[src/rtl/booth_share_ctrl_if.sv]
// Bus bundle for the shared Booth multiplier: two request/operand/grant
// channels plus the shared status and result signals.
interface booth_share_ctrl_if #(
  parameter int WIDTH = 8
);
  logic               req0;
  logic [WIDTH-1:0]   a0;
  logic [WIDTH-1:0]   b0;
  logic               gnt0;
  logic               req1;
  logic [WIDTH-1:0]   a1;
  logic [WIDTH-1:0]   b1;
  logic               gnt1;
  logic               busy;
  logic               done;
  logic               done_id;
  logic [2*WIDTH-1:0] product;

  // Multiplier side
  modport slave (
    input  req0, a0, b0, req1, a1, b1,
    output gnt0, gnt1, busy, done, done_id, product
  );

  // Requester / environment side
  modport master (
    output req0, a0, b0, req1, a1, b1,
    input  gnt0, gnt1, busy, done, done_id, product
  );
endinterface

[src/rtl/booth_share_ctrl.sv]
// Radix-2 Booth multiplier shared by two requesters through a round-robin
// arbiter. One operation takes WIDTH RUN cycles plus one DONE cycle; the
// accumulator is one bit wider than the operands so the most negative
// multiplicand cannot overflow the add/subtract step.
module booth_share_ctrl #(
  parameter int WIDTH = 8
) (
  input  logic              clk,
  input  logic              rst,
  booth_share_ctrl_if.slave bus
);

  localparam int CW = $clog2(WIDTH + 1);

  localparam logic [1:0] S_IDLE = 2'd0;
  localparam logic [1:0] S_RUN  = 2'd1;
  localparam logic [1:0] S_DONE = 2'd2;

  logic [1:0]         state_q,   state_d;
  logic [WIDTH:0]     m_q,       m_d;
  logic [WIDTH:0]     acc_q,     acc_d;
  logic [WIDTH-1:0]   q_q,       q_d;
  logic               q1_q,      q1_d;
  logic [CW-1:0]      cnt_q,     cnt_d;
  logic               owner_q,   owner_d;
  logic               last_q,    last_d;
  logic [2*WIDTH-1:0] prod_q,    prod_d;
  logic               done_q,    done_d;
  logic               done_id_q, done_id_d;

  logic               gnt0_s;
  logic               gnt1_s;
  logic [WIDTH:0]     sum_s;

  // Round-robin grant: only in IDLE and never while reset is asserted
  always_comb begin
    gnt0_s = 1'b0;
    gnt1_s = 1'b0;
    if (!rst && (state_q == S_IDLE)) begin
      if (bus.req0 && bus.req1) begin
        if (last_q) begin
          gnt0_s = 1'b1;
        end else begin
          gnt1_s = 1'b1;
        end
      end else begin
        gnt0_s = bus.req0;
        gnt1_s = bus.req1;
      end
    end else begin
      gnt0_s = 1'b0;
      gnt1_s = 1'b0;
    end
  end

  // Booth recode step: add, subtract or keep the multiplicand
  always_comb begin
    sum_s = acc_q;
    case ({q_q[0], q1_q})
      2'b10:   sum_s = acc_q - m_q;
      2'b01:   sum_s = acc_q + m_q;
      default: sum_s = acc_q;
    endcase
  end

  // Next-state and datapath control
  always_comb begin
    state_d   = state_q;
    m_d       = m_q;
    acc_d     = acc_q;
    q_d       = q_q;
    q1_d      = q1_q;
    cnt_d     = cnt_q;
    owner_d   = owner_q;
    last_d    = last_q;
    prod_d    = prod_q;
    done_d    = 1'b0;
    done_id_d = done_id_q;
    case (state_q)
      S_IDLE: begin
        if (gnt0_s || gnt1_s) begin
          state_d = S_RUN;
          m_d     = gnt1_s ? {bus.a1[WIDTH-1], bus.a1} : {bus.a0[WIDTH-1], bus.a0};
          acc_d   = '0;
          q_d     = gnt1_s ? bus.b1 : bus.b0;
          q1_d    = 1'b0;
          cnt_d   = '0;
          owner_d = gnt1_s;
          last_d  = gnt1_s;
        end else begin
          state_d = S_IDLE;
        end
      end
      S_RUN: begin
        // arithmetic shift of {A,Q,Q_1} after the add/subtract
        acc_d = {sum_s[WIDTH], sum_s[WIDTH:1]};
        q_d   = {sum_s[0], q_q[WIDTH-1:1]};
        q1_d  = q_q[0];
        cnt_d = cnt_q + CW'(1);
        if (cnt_q == CW'(WIDTH - 1)) begin
          // product is captured as DONE is entered so it is visible with done
          state_d   = S_DONE;
          done_d    = 1'b1;
          done_id_d = owner_q;
          prod_d    = {acc_d[WIDTH-1:0], q_d};
        end else begin
          state_d = S_RUN;
        end
      end
      S_DONE: begin
        state_d = S_IDLE;
      end
      default: begin
        state_d = S_IDLE;
      end
    endcase
  end

  // State registers with synchronous reset
  always_ff @(posedge clk) begin
    if (rst) begin
      state_q   <= S_IDLE;
      m_q       <= '0;
      acc_q     <= '0;
      q_q       <= '0;
      q1_q      <= 1'b0;
      cnt_q     <= '0;
      owner_q   <= 1'b0;
      last_q    <= 1'b1;
      prod_q    <= '0;
      done_q    <= 1'b0;
      done_id_q <= 1'b0;
    end else begin
      state_q   <= state_d;
      m_q       <= m_d;
      acc_q     <= acc_d;
      q_q       <= q_d;
      q1_q      <= q1_d;
      cnt_q     <= cnt_d;
      owner_q   <= owner_d;
      last_q    <= last_d;
      prod_q    <= prod_d;
      done_q    <= done_d;
      done_id_q <= done_id_d;
    end
  end

  assign bus.gnt0    = gnt0_s;
  assign bus.gnt1    = gnt1_s;
  assign bus.busy    = (state_q != S_IDLE);
  assign bus.done    = done_q;
  assign bus.done_id = done_id_q;
  assign bus.product = prod_q;

endmodule
[src/flat_wrapper.sv]
// flat-port wrapper written by rule: the top's interface ports become plain ports
module booth_share_ctrl_flat 
#(
  parameter int WIDTH = 8
)
  (clk, rst, bus_req0, bus_a0, bus_b0, bus_req1, bus_a1, bus_b1, bus_gnt0, bus_gnt1, bus_busy, bus_done, bus_done_id, bus_product);
  booth_share_ctrl_if #(.WIDTH(WIDTH)) bus_i ();
  input  logic clk;
  input  logic rst;
  input wire logic [$bits(bus_i.req0)-1:0] bus_req0;
  input wire logic [$bits(bus_i.a0)-1:0] bus_a0;
  input wire logic [$bits(bus_i.b0)-1:0] bus_b0;
  input wire logic [$bits(bus_i.req1)-1:0] bus_req1;
  input wire logic [$bits(bus_i.a1)-1:0] bus_a1;
  input wire logic [$bits(bus_i.b1)-1:0] bus_b1;
  output wire logic [$bits(bus_i.gnt0)-1:0] bus_gnt0;
  output wire logic [$bits(bus_i.gnt1)-1:0] bus_gnt1;
  output wire logic [$bits(bus_i.busy)-1:0] bus_busy;
  output wire logic [$bits(bus_i.done)-1:0] bus_done;
  output wire logic [$bits(bus_i.done_id)-1:0] bus_done_id;
  output wire logic [$bits(bus_i.product)-1:0] bus_product;
  assign bus_i.req0 = bus_req0;
  assign bus_i.a0 = bus_a0;
  assign bus_i.b0 = bus_b0;
  assign bus_i.req1 = bus_req1;
  assign bus_i.a1 = bus_a1;
  assign bus_i.b1 = bus_b1;
  assign bus_gnt0 = bus_i.gnt0;
  assign bus_gnt1 = bus_i.gnt1;
  assign bus_busy = bus_i.busy;
  assign bus_done = bus_i.done;
  assign bus_done_id = bus_i.done_id;
  assign bus_product = bus_i.product;
  booth_share_ctrl #(.WIDTH(WIDTH)) u_core (.clk(clk), .rst(rst), .bus(bus_i));
endmodule
[config.mk]
export PLATFORM = ihp-sg13g2
export DESIGN_NAME = booth_share_ctrl_flat
export DESIGN_NICKNAME = d
export VERILOG_FILES = /design/src/rtl/booth_share_ctrl_if.sv /design/src/rtl/booth_share_ctrl.sv /design/src/flat_wrapper.sv
export SDC_FILE = /design/constraint.sdc
export NUM_CORES = 1
export LEC_CHECK = 0
export BUFFER_PORTS_ARGS = -buffer_cell sg13g2_buf_2
export CORE_MARGIN = 20
export CORE_UTILIZATION = 50
export DETAILED_ROUTE_END_ITERATION = 8
export GPL_ROUTABILITY_DRIVEN = 0
export PLACE_DENSITY = 0.81
export SLEW_MARGIN = 20
export SYNTH_ARGS = -nofsm -noshare
export SYNTH_HDL_FRONTEND = slang
export SYNTH_SLANG_ARGS = --single-unit
[constraint.sdc]
create_clock -name clk -period 2.1 [get_ports clk]
set_input_delay 0.21 -clock clk [delete_from_list [all_inputs] [get_ports clk]]
set_output_delay 0.21 -clock clk [all_outputs]
set_load 0.05 [all_outputs]
## Yosys cells after proc, flatten, opt, wreduce, memory -nomap -nowiden

Cells that the tools add are included.

- Register bits: 53
- Output and inout port bits: 21
- Word-level logic and storage cells: 52
- Input port bits: 36

- Muxes and demuxes: 21
- Add/subtract/negate cells: 3
- Reduce and logical (&&, ||, !) cells: 11
- Bitwise operators: 1
- Equal/unequal tests: 5

Operators with widths:

| kind | number |
|---|---|
| 9-bit case mux with 2 select lines | 2 |
| 9-bit two-way mux | 2 |
| 8-bit two-way mux | 2 |
| 8-bit case mux with 2 select lines | 1 |
| 9-bit adder | 1 |
| 1-bit two-way mux | 9 |
| 9-bit subtractor | 1 |
| 4-bit case mux with 2 select lines | 1 |
| 2-bit AND reduction | 3 |
| 4-bit by 1-bit adder with 4-bit output, second input constant | 1 |
| 2-bit by 1-bit == test with 1-bit output, second input constant | 2 |
| 4-bit by 3-bit == test with 1-bit output, second input constant | 1 |
| 4-bit two-way mux | 1 |
| 2-bit case mux with 2 select lines | 1 |
| 2-bit nonzero test | 2 |
| 2-bit == test, second input constant | 1 |
| 1-bit logical AND | 2 |
| 2-bit logical NOT | 1 |
| 2-bit two-way mux | 1 |
| 2-bit inequality test, second input constant | 1 |
| 1-bit case mux with 2 select lines | 1 |
| 2-bit OR reduction | 1 |
| 1-bit logical NOT | 1 |
| 1-bit logical OR | 1 |
| 1-bit NOT | 1 |

## Longest topological paths before layout

Gate-level depths: netlist (run 1).

- Depth in word-level cells: 6
- Depth in mapped cells: 13

## Worst setup path before layout (run 1)

No wires, ideal clock.

- Kind: register to register
- From: register u_core.q_q[0]
- To: register u_core.acc_q[6]
- Stages on the path, launching flop included: 13
- Path slack: 0.440 ns
- Period minus slack after synthesis: 1.660 ns
- Path buffers: 2
- Setup time: 0.121 ns
- Arrival: 1.539 ns
- Cell sequence: dfrbpq_1 -> nor2b_1 -> buf_4 -> buf_4 -> nor3_1 -> nor2b_1 -> a221oi_1 -> and2_1 -> a21oi_1 -> nor4_2 -> mux2_1 -> or4_1 -> nand3_1

- Longest elaborated chain between the ends: 3
- Elaborated cells on any way between the ends: 4
- Those cells by class: eq/ne: 2; mux: 2

Ends and longest elaborated chain:

| item | line | RTL |
|---|---|---|
| start: declaration | booth_share_ctrl.sv:22 | `logic [WIDTH-1:0] q_q, q_d;` |
| start signal: assignment | booth_share_ctrl.sv:137 | `q_q <= q_d;` |
| 2-bit by 1-bit == test with 1-bit output or 2-bit == test (tied branches) | booth_share_ctrl.sv:59 | `case ({q_q[0], q1_q})` |
| 9-bit case mux with 2 select lines * | booth_share_ctrl.sv:59 |  |
| 9-bit case mux with 2 select lines * | booth_share_ctrl.sv:79 | `case (state_q)` |
| end signal: assignment | booth_share_ctrl.sv:124 | `acc_q <= '0;` |
| end signal: assignment | booth_share_ctrl.sv:136 | `acc_q <= acc_d;` |
| end: declaration | booth_share_ctrl.sv:21 | `logic [WIDTH:0] acc_q, acc_d;` |

Mark *: on every way between the ends. The rest lies on a longest branch, timed or not.
A chain may end at the register's enable or synchronous reset.

## Worst setup path after layout (run 1)

- From: register u_core.q1_q
- To: register u_core.prod_q[12] (netlist: u_core.bus.product[12])

- Longest elaborated chain between the ends: 2
- Elaborated cells on any way between the ends: 3
- Those cells by class: eq/ne: 2; mux: 1

Ends and longest elaborated chain:

| item | line | RTL |
|---|---|---|
| start: declaration | booth_share_ctrl.sv:23 | `logic q1_q, q1_d;` |
| start signal: assignment | booth_share_ctrl.sv:138 | `q1_q <= q1_d;` |
| 2-bit by 1-bit == test with 1-bit output or 2-bit == test (tied branches) | booth_share_ctrl.sv:59 |  |
| 9-bit case mux with 2 select lines * | booth_share_ctrl.sv:59 |  |
| end signal: assignment | booth_share_ctrl.sv:142 | `prod_q <= prod_d;` |
| end: declaration | booth_share_ctrl.sv:27 | `logic [2*WIDTH-1:0] prod_q, prod_d;` |

Marked as above.

==> results.txt, run 1 <==
Slew @ Worst Pin = 415 ps
CP Max Fanout = 8
Routed Antenna Nets = 0
Mapped Area = 0.00586 sq mm
WS Path Type = reg2reg
worst reg2reg path startpoint = u_core.q1_q
unrepaired setup endpoints after global routing = yes
ANT cells = 0
Final Cycle Share = 0.934
first-pass GRT wire length = 20.1 mm
crit end category = register
CTS root buffer = buf_4
synthesis-stage register bit count = 51
worst vdd ir = 5.16 mV
fillers = 602
clk slew on worst S/H paths = 50 ps
Setup violations, final = 0
pwr/cell area = 297 mW/mm^2
Die Wd = 148 um
post-synthesis sequential area ratio = 0.426
Nets = 575
Cells after DPL = 525
post-route cell area = 0.00692 sq mm
Critical Path Source Type = register
via count = 3233
FMAX = 0.510 GHz
Metal2 wire length = 6.69 mm
Arr. time, crit path = 2080 ps
WL/cell = 23.0 um
synthesis-to-layout area growth = 18.0%
initial antenna violation count = 0
grt total ovfl = 0
Initial Util = 0.532
CP endpoint = u_core.bus.product[12]
Hold Violations, Final = 0
Die Footprint = 0.0220 sq mm
Sequential cell area = 0.00250 sq mm
Total GRT Usage = 0.0794
cts bufs inserted = 9
Max-Cap Viols = 0
Rows = 27
setup slack, reg-to-reg = 140 ps
Final Core Density = 0.628
slew margin rel. = 0.835
Finished Layout Cells = 542
top cells by area, synth = dfrbpq_1 43%, a21oi_1 9.3%, nand2_1 6.9%, nor2_1 4.2%, a22oi_1 3.7%
First DRT Iteration DRCs = 212
leakage = 281 nW
Clock Skew = 7.83 ps
DRT Pass-1 Iters = 4
post-synth cell types = 33
Port Buffer Count = 56
DIE HEIGHT = 148 um
minimum clock period = 1960 ps
top cell type's share of synthesized area = 0.426
Post-DP Area = 0.00674 sq mm
worst skew pair latency = 240 ps
status = finished clean
ratio of cells with drive above 1 in the final layout = 0.135
cell accounting for the most synthesized area = dfrbpq_1
fin. max-slew vios = 0
routed wire length = 12.5 mm
placed wire-length estimate = 10.2 mm
Longest Clk Path Bufs = 2
Reg-to-Reg End = u_core.bus.product[12]
Final TNS setup = 0 ps
Mapped Cells = 411
Avg Vias per Cell = 5.96
number of hold buffers added after CTS = 0
# IOs = 57
CTS tree = built
Multi-input gate area = 0.00301 sq mm
max-fanout violation count = 0
Crit. Startpoint = u_core.q1_q
CTS Sinks = 51
HP Class = in2reg
vias in the first global route = 3168
DR WL Metal4 = 811 um
Tap Cells = 0
detailed-route DRC error count = 0
Yosys Warn Count = 1
CP Data Required Time = 2210 ps
htree depth = 3
largest net degree at the start of global routing = 9
final hold slack = 156 ps
Mapped Avg Cell Area = 14.3 sq um
Metal3 WL = 4.97 mm
core footprint = 0.0110 sq mm
FF-to-FF path depth = 11
## through the flow
stage	setup slack (ps)	power, mW
floorplan	440	1.60
global placement	224	1.67
detailed placement	129	1.68
CTS	111	2.06
global route	-7.42	2.13
finish	138	2.05
## worst max-delay path, stage by stage, from the launching register on
cell and delay [ps]:
dfrbpq_1 270, nor2b_2 180, buf_2 150, xnor2_1 80, a221oi_1 130, or3_1 150, nand3_1 190, nand4_1 100
nand4_1 210, and4_1 180, nor4_1 130, nor3_1 80
## layout by cell type (no fill, tap or decap), drive strengths merged, types with 14 or more instances in the layout
cell type / Yosys / final
nand2: 56 / 56
o21ai: 20 / 20
nand3: 23 / 23
nor2: 34 / 34
tiehi: 1 / 51
a22oi: 20 / 20
inv: 15 / 20
a21oi: 60 / 60
buf: 29 / 105
dfrbpq: 51 / 51
nor3: 14 / 14
## sequential cells by signal, indices dropped and copies added (netlist names)
register            cells
u_core.owner_q          1
u_core.q_q              8
u_core.cnt_q            4
u_core.state_q          2
u_core.acc_q            8
u_core.bus.done         1
u_core.last_q           1
u_core.q1_q             1
u_core.bus.done_id      1
u_core.bus.product     16
u_core.m_q              8
## report_power, final
group / switching, mW / total [mW] / internal, mW
Combinational: 0.182 / 0.296 / 0.114
Clock: 0.214 / 0.380 / 0.165
Sequential: 0.0264 / 1.38 / 1.35
Total: 0.423 / 2.05 / 1.63
## metal layers
layer,share of wire,GRT usage,vias to the layer above
Metal5,0,0,-
Metal4,0.065,0.00127,0
Metal3,0.40,0.117,129
Metal2,0.54,0.211,1407
Metal1,-,-,1697
## area by class of cell
cell class,instances,share of cell area
Clock buffer,9,0.0189
Clock inverter,5,0.00393
Inverter,15,0.0118
Multi-Input combinational cell,315,0.435
Sequential cell,51,0.361
Tie cell,51,0.0535
Timing Repair Buffer,96,0.116
## synth_stat cells
cell      number
a21oi_1       60
nand2_1       56
dfrbpq_1      51
nor2_1        34
nand3_1       23
buf_1         21
a22oi_1       20
o21ai_1       20
inv_1         15
nand4_1       13
nor3_1        13
xnor2_1       11
nor2b_1       10
and2_1         9
nand2b_1       7
buf_4          5
nor4_1         5
a221oi_1       4
nor4_2         4
or2_1          4
or3_1          4
mux2_1         3
nand3b_1       3
xor2_1         3
a21o_1         2
and4_1         2
buf_2          2
or4_1          2
and3_1         1
buf_8          1
nand2b_2       1
nor3_2         1
tiehi          1
## what timing repair did
item	4_1_cts	5_1_grt
setup endpoints to repair	0	3
resized for setup	0	1
setup buffers	0	3
## logic make-up after synthesis
logic type,count (synthesis),synth area share
AND/OR/NAND/NOR,192,0.294
buffers and inverters,44,0.0594
XOR/XNOR,14,0.0347
AO/OA/AOI/OAI,106,0.175
other,1,0.00124
multiplexers,3,0.00928
flip-flops,51,0.426
## how the worst min path moves through the flow
stage / startpoint / end / slack, ps / cells past startpoint
after CTS: bus_a1[2] / u_core.m_q[2] / 140 / 3
after global routing: bus_a1[2] / u_core.m_q[2] / 130 / 3
after detailed placement: u_core.state_q[1] / u_core.state_q[0] / 290 / 1
after global placement: u_core.state_q[1] / u_core.state_q[0] / 290 / 1
final: bus_a1[5] / u_core.m_q[5] / 160 / 3
after floorplan: u_core.state_q[1] / u_core.state_q[0] / 260 / 1
Power figures use the tool's default switching activity.
==> run 2: changes to the inputs <==
--- a/config.mk
+++ b/config.mk
@@ -11,6 +11,7 @@
 export DETAILED_ROUTE_END_ITERATION = 8
 export GPL_ROUTABILITY_DRIVEN = 0
 export PLACE_DENSITY = 0.81
+export RECOVER_POWER = 25
 export SLEW_MARGIN = 20
 export SYNTH_ARGS = -nofsm -noshare
 export SYNTH_HDL_FRONTEND = slang
==> results.txt, run 2 (synthesized netlist as in run 1, its figures left out) <==
status = finished clean
Avg Vias per Cell = 5.97
initial antenna violation count = 0
First DRT Iteration DRCs = 179
Metal3 WL = 5.04 mm
Metal2 wire length = 6.91 mm
Arr. time, crit path = 2100 ps
DIE HEIGHT = 148 um
Rows = 27
most frequent cells in the layout = 60 x a21oi_1, 56 x nand2_1, 56 x buf_1
CP Data Required Time = 2210 ps
Clock Skew = 8.60 ps
Total GRT Usage = 0.0794
Slew @ Worst Pin = 413 ps
first-pass GRT wire length = 20.1 mm
Net Sw Frac = 0.208
CP Max Fanout = 8
placed wire-length estimate = 10.2 mm
grt total ovfl = 0
via count = 3238
unrepaired setup endpoints after global routing = yes
CTS tree = built
dpl ws = 129 ps
minimum clock period = 1980 ps
Nets = 575
Die Wd = 148 um
leakage = 280 nW
htree depth = 3
CTS root buffer = buf_4
WL/cell = 23.2 um
Die Footprint = 0.0220 sq mm
Final TNS setup = 0 ps
Net Switching = 0.427 mW
number of hold buffers added after CTS = 0
Routed Antenna Nets = 0
clk slew on worst S/H paths = 50 ps
routed wire length = 12.6 mm
max FFs per register = 16
sequential share of power = 0.669
worst skew pair latency = 240 ps
WS Path Type = reg2reg
fillers = 616
Top Metal Used = Metal4
Critical Path Source Type = register
commonest non-fill, non-tap cell in the layout = a21oi_1
crit end category = register
worst vdd ir = 5.14 mV
CTS Sinks = 51
fin. max-slew vios = 0
synthesis-to-layout area growth = 17.5%
vias in the first global route = 3168
Initial Util = 0.532
max-fanout violation count = 0
Tap Cells = 0
HP Class = in2reg
CP max stage cell = dfrbpq_1
cts bufs inserted = 9
internal power = 1.63 mW
Port Buffer Count = 56
detailed-route DRC error count = 0
Final Cycle Share = 0.944
Longest Clk Path Bufs = 2
clock power share = 0.185
DRT Pass-1 Iters = 4
pwr/cell area = 298 mW/mm^2
Logic pwr share = 0.145
cell-by-cell trace of the critical path = nor2b_2 > buf_2 > xnor2_1 > a221oi_1 > nor2_1 > or3_1 > a21o_1 > nand4_1 > and4_1 > nor4_1 > nor3_1
Max-Cap Viols = 0
ANT cells = 0
# IOs = 57
DR WL Metal4 = 621 um
crit-path max cell delay = 270 ps
Setup violations, final = 0
Hold Violations, Final = 0
final worst slack = 118 ps
FMAX = 0.504 GHz
slew margin rel. = 0.835
final hold slack = 155 ps
core footprint = 0.0110 sq mm
ratio of cells with drive above 1 in the final layout = 0.103
largest net degree at the start of global routing = 9
run 2: final timing paths:
check | startpoint | endpoint | slack (ps) | cells after the start
min reg2reg | u_core.bus.product[3] | u_core.bus.product[3] | 300 | 2
max | u_core.q1_q | u_core.bus.product[12] | 120 | 11
min | bus_a1[5] | u_core.m_q[5] | 160 | 3
max reg2reg | u_core.q1_q | u_core.bus.product[12] | 120 | 11
run 2: power groups by stage:
stage | Clock [mW] | Sequential [mW] | Combinational [mW]
after floorplan | 0 | 1.38 | 0.214
after global placement | 0 | 1.39 | 0.276
after detailed placement | 0 | 1.40 | 0.288
final | 0.381 | 1.38 | 0.299
after global routing | 0.423 | 1.38 | 0.331
after CTS | 0.392 | 1.38 | 0.288
run 2: layout make-up:
class / count / area [sq um] / area share
clock buffers: 9 / 131 / 0.0190
clock inverters: 5 / 27.2 / 0.00395
inverters: 15 / 81.6 / 0.0118
multi-input cells: 315 / 3010 / 0.437
flip-flops and latches: 51 / 2500 / 0.363
tie cells: 51 / 370 / 0.0537
repair buffers: 96 / 769 / 0.112
run 2: routing by layer:
layer | vias up | global-route usage
Metal1 | 1697 | -
Metal2 | 1430 | 0.211
Metal4 | 0 | 0.00127
Metal3 | 111 | 0.117
Metal5 | - | 0
run 2: per-stage QoR:
step | total power [mW] | cell area [sq um] | instances | utilization
3_5_place_dp | 1.68 | 6740 | 525 | 0.611
5_1_grt | 2.13 | 6890 | 542 | 0.625
4_1_cts | 2.06 | 6900 | 539 | 0.626
6_report | 2.06 | 6890 | 542 | 0.625
3_3_place_gp | 1.67 | 6740 | 525 | 0.611
2_1_floorplan | 1.60 | 6230 | 461 | -
run 2: repair_timing:
action | CTS | global route
setup endpoints to repair | 0 | 3
setup buffers | 0 | 3
gates resized for setup | 0 | 1
run 2: worst max-delay path: cells and delay by family (launching register included):
| kind | cells | cell delay (ps) |
|---|---|---|
| compound gates | 2 | 200 |
| xor+xnor | 1 | 110 |
| buf+inv | 1 | 150 |
| flops | 1 | 270 |
| simple gates | 7 | 1150 |
==> run 3: changes to the inputs <==
==> constraint.sdc (replaced) <==
create_clock -name clk -period 2.1 [get_ports clk]
set_input_delay 0.21 -clock clk [delete_from_list [all_inputs] [get_ports clk]]
set_output_delay 0.21 -clock clk [all_outputs]
set_load 0.01 [all_outputs]
==> results.txt, run 3 (synthesized netlist as in run 1, its figures left out) <==
status = finished clean
vias in the first global route = 3151
fin. max-slew vios = 0
first-pass GRT wire length = 19.5 mm
Clock Skew = 4.04 ps
Avg Vias per Cell = 5.91
cts bufs inserted = 9
Port Buffer Count = 56
Net Switching = 0.413 mW
Finished Layout Cells = 541
DRT Pass-1 Iters = 4
First DRT Iteration DRCs = 171
WS Path Type = reg2reg
synthesis-to-layout area growth = 17.5%
FMAX = 0.501 GHz
CTS root buffer = buf_4
largest net degree at the start of global routing = 9
Total GRT Usage = 0.0768
via count = 3198
Cells after DPL = 524
placed wire-length estimate = 10.0 mm
max FFs per register = 16
CTS tree = built
Slew @ Worst Pin = 413 ps
Setup violations, final = 0
Initial Util = 0.532
commonest non-fill, non-tap cell in the layout = a21oi_1
post-route cell area = 0.00689 sq mm
crit end category = register
Max-Cap Viols = 0
Logic pwr share = 0.142
max-fanout violation count = 0
Reg-to-Reg End = u_core.bus.product[14]
clock power share = 0.184
internal power = 1.63 mW
detailed-route DRC error count = 0
initial antenna violation count = 0
worst reg2reg path startpoint = u_core.q1_q
leakage = 281 nW
# IOs = 57
Multi-input gate area = 0.00302 sq mm
FF-to-FF path depth = 11
CP Max Fanout = 8
Final Cycle Share = 0.950
worst skew pair latency = 230 ps
ratio of cells with drive above 1 in the final layout = 0.107
fillers = 618
WHS Path Cells = 3
Critical Path Source Type = register
worst vdd ir = 3.46 mV
Die Wd = 148 um
WL/cell = 22.7 um
Post-DP Area = 0.00673 sq mm
Final TNS setup = 0 ps
htree depth = 3
CP Data Required Time = 2200 ps
clk slew on worst S/H paths = 50 ps
hold path startpoint = bus_a1[3]
slew margin rel. = 0.835
Longest Clk Path Bufs = 2
core footprint = 0.0110 sq mm
Rows = 27
routed wire length = 12.3 mm
sequential share of power = 0.674
Routed Antenna Nets = 0
grt total ovfl = 0
HP Class = in2reg
Die Footprint = 0.0220 sq mm
Nets = 574
Tap Cells = 0
Hold Violations, Final = 0
Final Core Density = 0.625
WHS Endpoint = u_core.m_q[3]
most frequent cells in the layout = 60 x a21oi_1, 56 x nand2_1, 54 x buf_1
ANT cells = 0
minimum clock period = 2000 ps
pwr/cell area = 296 mW/mm^2
Net Sw Frac = 0.203
CTS Sinks = 51
Sequential cell area = 0.00250 sq mm
setup slack, reg-to-reg = 100 ps
Arr. time, crit path = 2090 ps
DIE HEIGHT = 148 um
[run 3: changes by cell type in the layout (fill, tap and decap cells not counted), sizes merged]
cell	previous run	this run
buf	105	104
[run 3: timing repair]
action / CTS / global route
endpoints found under the setup margin: 0 / 10
hold buffers: 0 / 0
resized for setup: 0 / 3
hold endpoints to repair: 0 / 0
setup buffers: 0 / 3
[run 3: area by class of cell]
type,instances,share of cell area
Multi-Input combinational cell,315,0.438
Sequential cell,51,0.363
Timing Repair Buffer,95,0.111
Tie cell,51,0.0537
Clock buffer,9,0.0190
Inverter,15,0.0119
Clock inverter,5,0.00395
[run 3: power groups by stage]
stage                     clock, mW  sequential [mW]  combinational [mW]
after floorplan                   0             1.38               0.208
after global placement            0             1.39               0.269
after detailed placement          0             1.39               0.281
after CTS                     0.385             1.37               0.282
after global routing          0.421             1.38               0.318
final                         0.375             1.38               0.289
[run 3: worst max path at each step]
| stage | from | to | cells past startpoint | slack, ps |
|---|---|---|---|---|
| global route | u_core.q1_q | u_core.bus.product[12] | 11 | -30 |
| floorplan | u_core.q_q[0] | u_core.acc_q[6] | 12 | 440 |
| detailed placement | u_core.q1_q | u_core.bus.product[14] | 11 | 90 |
| global placement | u_core.q1_q | u_core.acc_q[6] | 11 | 230 |
| finish | u_core.q1_q | u_core.bus.product[14] | 11 | 100 |
| CTS | u_core.q1_q | u_core.acc_q[4] | 11 | 70 |
[run 3: critical path, cell delays in order, from the launching register on]
cell	delay (ps)
dfrbpq_1	270
nor2b_2	180
buf_1	130
or3_1	130
nand2_1	110
or3_1	200
nand4_1	100
a21oi_1	110
nor4_2	200
mux2_1	220
xnor2_1	110
a21oi_1	100
[run 3: per-layer routing]
metal   global-route usage  vias up  wire [um]
Metal1                   -     1691          -
Metal2               0.204     1420       6710
Metal3               0.114       84       5020
Metal4            0.000849        3        510
Metal5                   0        -         51
[run 3: through the flow]
step	setup WS, ps	hold slack, ps	total power [mW]
4_1_cts	69.0	146	2.04
5_1_grt	-29.3	136	2.12
3_5_place_dp	90.0	283	1.68
3_3_place_gp	226	272	1.66
2_1_floorplan	440	257	1.59
6_report	105	158	2.04
